### src/rtl/kmap2_sweep.sv
// kmap2_sweep: drives a 2-input combinational function through all four input combinations
// and captures its truth table. Define KMAP_SWEEP_CLASSIFY_EN to add the registered NAND classification flag.
module kmap2_sweep (
  input  logic       clk,
  input  logic       reset,
  input  logic       i_start,
  input  logic       i_probe_f,
  output logic       o_probe_a,
  output logic       o_probe_b,
  output logic       o_busy,
  output logic       o_done,
  output logic [3:0] o_table,
  output logic       o_match_nand
);

  typedef enum logic [1:0] {
    S_IDLE,
    S_DRIVE,
    S_SAMPLE,
    S_DONE
  } state_t;

  state_t     r_state;
  state_t     w_stateNext;
  logic [1:0] r_idx;
  logic [3:0] r_shadow;
  logic [3:0] r_table;
  logic [3:0] w_shadowNext;
  logic       w_lastSample;

  // Shadow image including the sample being taken this cycle, so the final
  // write and the table publish can happen on the same edge.
  always_comb begin
    w_shadowNext         = r_shadow;
    w_shadowNext[r_idx]  = i_probe_f;
  end

  assign w_lastSample = (r_state == S_SAMPLE) && (r_idx == 2'd3);

  always_ff @(posedge clk) begin
    if (!reset) begin
      r_state  <= S_IDLE;
      r_idx    <= 2'd0;
      r_shadow <= 4'b0000;
      r_table  <= 4'b0000;
    end else begin
      r_state <= w_stateNext;
      case (r_state)
        S_IDLE: begin
          if (i_start) begin
            r_idx    <= 2'd0;
            r_shadow <= 4'b0000;
          end
        end
        S_SAMPLE: begin
          r_shadow <= w_shadowNext;
          if (r_idx == 2'd3) begin
            r_table <= w_shadowNext;
          end else begin
            r_idx <= r_idx + 2'd1;
          end
        end
        default: begin
        end
      endcase
    end
  end

  always_comb begin
    w_stateNext = r_state;
    o_probe_a   = 1'b0;
    o_probe_b   = 1'b0;
    o_busy      = 1'b1;
    o_done      = 1'b0;
    case (r_state)
      S_IDLE: begin
        o_busy = 1'b0;
        if (i_start) begin
          w_stateNext = S_DRIVE;
        end
      end
      S_DRIVE: begin
        o_probe_a   = r_idx[1];
        o_probe_b   = r_idx[0];
        w_stateNext = S_SAMPLE;
      end
      S_SAMPLE: begin
        o_probe_a   = r_idx[1];
        o_probe_b   = r_idx[0];
        w_stateNext = (r_idx == 2'd3) ? S_DONE : S_DRIVE;
      end
      S_DONE: begin
        o_done      = 1'b1;
        w_stateNext = S_IDLE;
      end
      default: begin
        w_stateNext = S_IDLE;
      end
    endcase
  end

  assign o_table = r_table;

`ifdef KMAP_SWEEP_CLASSIFY_EN
  logic r_matchNand;

  always_ff @(posedge clk) begin
    if (!reset) begin
      r_matchNand <= 1'b0;
    end else if (w_lastSample) begin
      r_matchNand <= (w_shadowNext == 4'b0111);
    end
  end

  assign o_match_nand = r_matchNand;
`else
  assign o_match_nand = 1'b0;
`endif

endmodule

### config.mk
export PLATFORM = ihp-sg13g2
export DESIGN_NAME = kmap2_sweep
export DESIGN_NICKNAME = d
export VERILOG_FILES = /design/src/rtl/kmap2_sweep.sv
export SDC_FILE = /design/constraint.sdc
export NUM_CORES = 1
export LEC_CHECK = 0
export BUFFER_PORTS_ARGS = -buffer_cell sg13g2_buf_2
export CAP_MARGIN = 20
export CORE_AREA = 35 35 98 101
export CTS_BUF_LIST = sg13g2_buf_8 sg13g2_buf_16
export DETAILED_ROUTE_END_ITERATION = 8
export DIE_AREA = 0 0 133 136
export GPL_TIMING_DRIVEN = 0
export SYNTH_ARGS = -nofsm -noshare
export SYNTH_HDL_FRONTEND = slang
export SYNTH_SLANG_ARGS = --single-unit
### constraint.sdc
create_clock -name clk -period 2 [get_ports clk]
set_clock_uncertainty 0.1 [all_clocks]
set_input_delay 0.4 -clock clk [delete_from_list [all_inputs] [get_ports clk]]
set_output_delay 0.4 -clock clk [all_outputs]
set_load 0.02 [all_outputs]
==> flow_summary_export.csv, run 1 <==
group,metric,value,unit
timing,slew_headroom,91.0,%
timing,setup_slack,0.545,ns
critical_path,crit_path_max_incr_delay,0.20,ns
clocking,cts_tree,"done",
synthesis,ys_ff_latch,11,
floorplanning,io_pins,13,
cells_and_area,nNetsFinal,105,
grt,first_global_vias,556,
worst_hold_path,hold_depth,2,
floorplanning,die_w,133,µm
grt,grt_usage,1.69,%
placement,place_inst,96,
critical_path,cp_max_fo,8,
clocking,clk_pin_slew,0.03,ns
timing,drv_fanout,0,
floorplanning,dieArea,18100,µm²
grt,grt_max_degree,9,
routing,post-route-drc-count,0,
clocking,post_cts_resized,0,
timing,rsz0062_at_grt,"no",
placement,port_buffers,11,
cells_and_area,stdcell_area,1410,µm²
clocking,h-tree-depth,1,
critical_path,r2r-start,"r_state[0]",
routing,wl_per_cell,21.1,µm
synthesis,synthFlopType,"dfrbpq_1",
floorplanning,start_util,30.0,%
floorplanning,die_h,136,µm
grt,grt_pass1_wl,3.35,mm
critical_path,rrSetupSlack,0.95,ns
timing,fin_crit,1.45,ns
cells_and_area,syn_to_final_growth,23.7,%
floorplanning,n_tap_cell,0,
critical_path,start_kind,"flop",
routing,avgViaCountPerCell,5.26,
synthesis,synth.cell_area,1140,µm²
power,p_total,504,µW
routing,finalWirelength,2.11,mm
placement,place.gp.congestion,0.483,
clocking,cts_root_buf,"buf_8",
timing,worstMarginPinSlew,0.226,ns
critical_path,path_class,"reg2out",
critical_path,crit_path_top_delay_cell,"dfrbpq_1",
floorplanning,core_area,3800,µm²
clocking,cts_buffers,3,
worst_hold_path,worst_hold_path.endpoint,"o_table[2]",
cells_and_area,final_cells,100,
routing,ant_nets,0,
clocking,clock_latency,0.12,ns
routing,drt_iter0_drc,30,
worst_hold_path,hold_start,"o_table[2]",
synthesis,yosys_warnings,1,
power,p_leak,154,nW
synthesis,synthCells,72,
synthesis,synth.most_common_cell,"o21ai_1",
run,drv_cap,0,
critical_path,cp_cell_sequence,"buf_8 > buf_1 > nand2b_1 > nand2_1 > and2_1 > buf_2",
routing,vias,526,
synthesis,seq_area_frac_synth,47.2,%
critical_path,crit_required,1.50,ns
timing,setup_viol,0,
synthesis,synth_top_area_share,47.2,%
cells_and_area,diodes,0,
placement,pre_cts_ws,0.664,ns
clocking,cts_hold_buffers,0,
routing,first_pass_iters,4,
critical_path,reg2regPathDepth,5,
cells_and_area,drive_above_1_share,20.0,%
timing,max_freq,688,MHz
synthesis,synth_common_cells,"o21ai_1, dfrbpq_1, a21oi_1, and2_1, inv_1",
power,powerDensity,357,nW/µm²
critical_path,critPathArrivalTime,0.95,ns
placement,dpl_cell_area,1340,µm²
synthesis,yosysUniqueCellTypes,20,
grt,grt_overflow,0,
grt,antenna_found_initial,0,
synthesis,synth_area_per_cell,15.9,µm²
timing,setup_tns,0,ns
timing,slew_violations,0,
worst_hold_path,holdCritPathClass,"reg2reg",
power,irDropWorstVdd,1.37,mV
placement,hpwl,1.74,mm
timing,hold_viol_final,0,
critical_path,r2r_end,"o_table[1]",
synthesis,synth_top_area_cell,"dfrbpq_1",
critical_path,cp-end-kind,"output pin",
clocking,cts_setup_buffers,0,
floorplanning,rows,16,
run_status,status,"finished, final reports clean",
clocking,clock_tree.buffer_depth,2,
synthesis,synthTopCellsByArea,"dfrbpq_1, o21ai_1, buf_8",
timing,finalCritPeriodShare,72.7,%
clocking,clock_sinks,11,
cells_and_area,fillers,260,
-- cells by family after synthesis --
logic type,Yosys count,synth area share [%]
flops,11,47.2
other cells,2,1.27
mux,3,4.77
compound gates,20,15.9
simple gates,26,21.1
buf+inv,10,9.70
-- stage by stage --
| step | hold WS, ns | util [%] |
|---|---|---|
| floorplan | 0.193 | - |
| global placement | 0.198 | 34.5 |
| detailed placement | 0.205 | 35.1 |
| CTS | 0.212 | 37.1 |
| global route | 0.226 | 37.1 |
| finish | 0.207 | 37.1 |
-- worst max-delay path: cells and delay by family (launching register included) --
| family | cells | cell delay, ns |
|---|---|---|
| DFF | 1 | 0.20 |
| and+or+nand+nor | 3 | 0.28 |
| buffers and inverters | 3 | 0.36 |
-- worst max path at each step --
stage	from	cells past startpoint	end
floorplan	r_state[0]	4	o_probe_a
global placement	r_state[0]	5	o_probe_b
detailed placement	r_state[0]	6	o_probe_a
CTS	r_state[0]	6	o_probe_a
global route	r_state[0]	6	o_probe_a
finish	r_state[0]	6	o_probe_a
-- power breakdown --
group / switching [mW] / internal, mW
Combinational: 0.0186 / 0.0147
Sequential: 0.00245 / 0.302
Clock: 0.0542 / 0.112
Total: 0.0753 / 0.429
-- per-layer routing --
metal	up-vias	track usage, %	wire (µm)
Metal5	-	0	0
Metal4	0	0	55
Metal3	10	2.93	1010
Metal2	223	3.93	1050
Metal1	293	-	-
-- registers in the layout, indices dropped and copies added (netlist names) --
signal	cells
r_idx	2
r_state	2
r_shadow	3
o_table	4
-- cell type report --
class,instances,area (µm²),area share [%]
sequential,11,539,38.2
multi-input combinational,49,477,33.8
timing repair buffer,14,122,8.61
tie,12,87.1,6.17
buffer,4,78.0,5.53
clock buffer,3,70.8,5.01
inverter,6,32.7,2.31
clock inverter,1,5.44,0.386
-- placed cells by master, fill, tap and decap left out, drive strengths merged --
master	n
a21oi	7
or2	1
and2	7
nand2	4
nor2b	4
buf	21
nor3	1
nand2b	3
inv	7
o21ai	13
tielo	1
dfrbpq	11
nand4	3
nor2	2
mux2	3
tiehi	11
nand3	1
No activity file was read; power rests on OpenSTA's default activity.
==> run 2: changes to the inputs <==
- clock period: 2 -> 1.41 ns (I/O delays scaled with it)
==> run 2 against run 1 <==
Net effect:
- utilization hardly changed
- sequential cell count stayed put
- count of clock-buffer cells in the layout stayed put
- global-route usage stayed put
- first-iteration DRC count is 3.3% lower
- die area stayed put
- hold slack hardly changed
==> flow_summary_export.csv, run 2 (same netlist as run 1, synthesis figures left out) <==
group,metric,value,unit
run_status,status,"finished, final reports clean",
cells_and_area,diodes,0,
placement,place.gp.congestion,0.483,
power,p_leak,154,nW
cells_and_area,final_common_cell,"o21ai_1",
timing,max_freq,791,MHz
grt,grt_max_degree,9,
clocking,clock_latency,0.12,ns
timing,slew_violations,0,
floorplanning,core_area,3800,µm²
routing,avgViaCountPerCell,5.25,
power,p_seq_share,60.4,%
power,p_sw,107,µW
run,drv_cap,0,
cells_and_area,fillers,259,
floorplanning,n_tap_cell,0,
placement,place_inst,96,
clocking,cts_hold_buffers,0,
timing,rsz0062_at_grt,"no",
floorplanning,dieArea,18100,µm²
critical_path,critPathArrivalTime,0.88,ns
cells_and_area,final_cell_mix,"o21ai_1, buf_2, dfrbpq_1, tiehi",
cells_and_area,largest_register_ffs,4,
placement,hpwl,1.74,mm
grt,grt_usage,1.69,%
timing,hold_viol_final,0,
critical_path,cp_max_fo,8,
grt,grt_overflow,0,
clocking,clock_sinks,11,
cells_and_area,drive_above_1_share,21.0,%
clocking,h-tree-depth,1,
routing,ant_nets,0,
grt,grt_pass1_wl,3.35,mm
critical_path,crit_required,1.03,ns
routing,finalWirelength,2.11,mm
timing,drv_fanout,0,
floorplanning,rows,16,
power,clockPowerShare,32.9,%
timing,setup_tns,0,ns
clocking,cts_setup_buffers,0,
routing,post-route-drc-count,0,
floorplanning,io_pins,13,
routing,drt_iter0_drc,29,
cells_and_area,syn_to_final_growth,23.8,%
grt,antenna_found_initial,0,
critical_path,start_kind,"flop",
floorplanning,start_util,30.0,%
power,powerDensity,506,nW/µm²
timing,fin_crit,1.26,ns
timing,worstMarginPinSlew,0.226,ns
timing,setup_viol,0,
cells_and_area,final_cells,100,
clocking,clock_tree.buffer_depth,2,
routing,first_pass_iters,4,
routing,vias,525,
placement,port_buffers,11,
floorplanning,die_h,136,µm
grt,first_global_vias,556,
clocking,cts_tree,"done",
power,comb_power_share,6.7,%
power,power.internal,609,µW
clocking,cts_buffers,3,
critical_path,rrSetupSlack,0.40,ns
critical_path,path_class,"reg2out",
clocking,post_cts_resized,0,
cells_and_area,nNetsFinal,105,
power,p_sw_share,14.9,%
floorplanning,die_w,133,µm
timing,slew_headroom,91.0,%
critical_path,cp-end-kind,"output pin",
worst_hold_path,holdCritPathClass,"reg2reg",
power,irDropWorstVdd,1.94,mV
timing,finalCritPeriodShare,89.6,%
clocking,clk_pin_slew,0.03,ns
clocking,cts_root_buf,"buf_8",
routing,wl_per_cell,21.1,µm
[run 2: cell count changes in the layout (fill, tap and decap cells not counted)]
cell | previous run | this run
buf_2 | 11 | 12
buf_1 | 4 | 3
[run 2: cell type report]
cell class	instances	area, µm²	share of cell area, %
tie	12	87.1	6.16
timing repair buffer	14	123	8.73
sequential	11	539	38.1
inverter	6	32.7	2.31
clock inverter	1	5.44	0.385
multi-input combinational	49	477	33.8
clock buffer	3	70.8	5.01
buffer	4	78.0	5.52
[run 2: metrics by stage]
step | hold slack (ns) | util [%] | setup WS, ns | instance area (µm²) | total power, mW
6_report | 0.207 | 37.2 | 0.146 | 1410 | 0.716
5_1_grt | 0.226 | 37.2 | 0.0657 | 1410 | 0.742
4_1_cts | 0.212 | 37.1 | 0.0505 | 1410 | 0.722
3_5_place_dp | 0.205 | 35.1 | 0.192 | 1340 | 0.483
3_3_place_gp | 0.198 | 34.5 | 0.414 | 1310 | 0.481
2_1_floorplan | 0.193 | - | 0.502 | 1210 | 0.469
[run 2: final timing paths]
path / startpoint / endpoint / cells past startpoint
worst max-delay path: r_state[0] / o_probe_a / 6
worst min register to register: o_table[2] / o_table[2] / 2
worst min-delay path: o_table[2] / o_table[2] / 2
worst max register to register: r_idx[1] / r_shadow[1] / 5
[run 2: power groups by stage]
stage | combinational [mW] | clock [mW] | sequential, mW
after floorplan | 0.0338 | 0 | 0.435
after global placement | 0.0453 | 0 | 0.436
after detailed placement | 0.0474 | 0 | 0.436
after CTS | 0.0476 | 0.243 | 0.432
after global routing | 0.0529 | 0.256 | 0.433
final | 0.0476 | 0.236 | 0.432
[run 2: metal layers]
layer   vias up  global-route usage (%)  wire length [µm]
Metal1      293                       -                 -
Metal2      222                    3.93              1050
Metal3       10                    2.93              1010
Metal4        0                       0                55
Metal5        -                       0                 0
[run 2: critical path: stages, from the launching register on]
cell      delay, ns
dfrbpq_1       0.20
buf_8          0.09
buf_2          0.12
nand2b_1       0.10
nand2_1        0.06
and2_1         0.09
buf_2          0.10
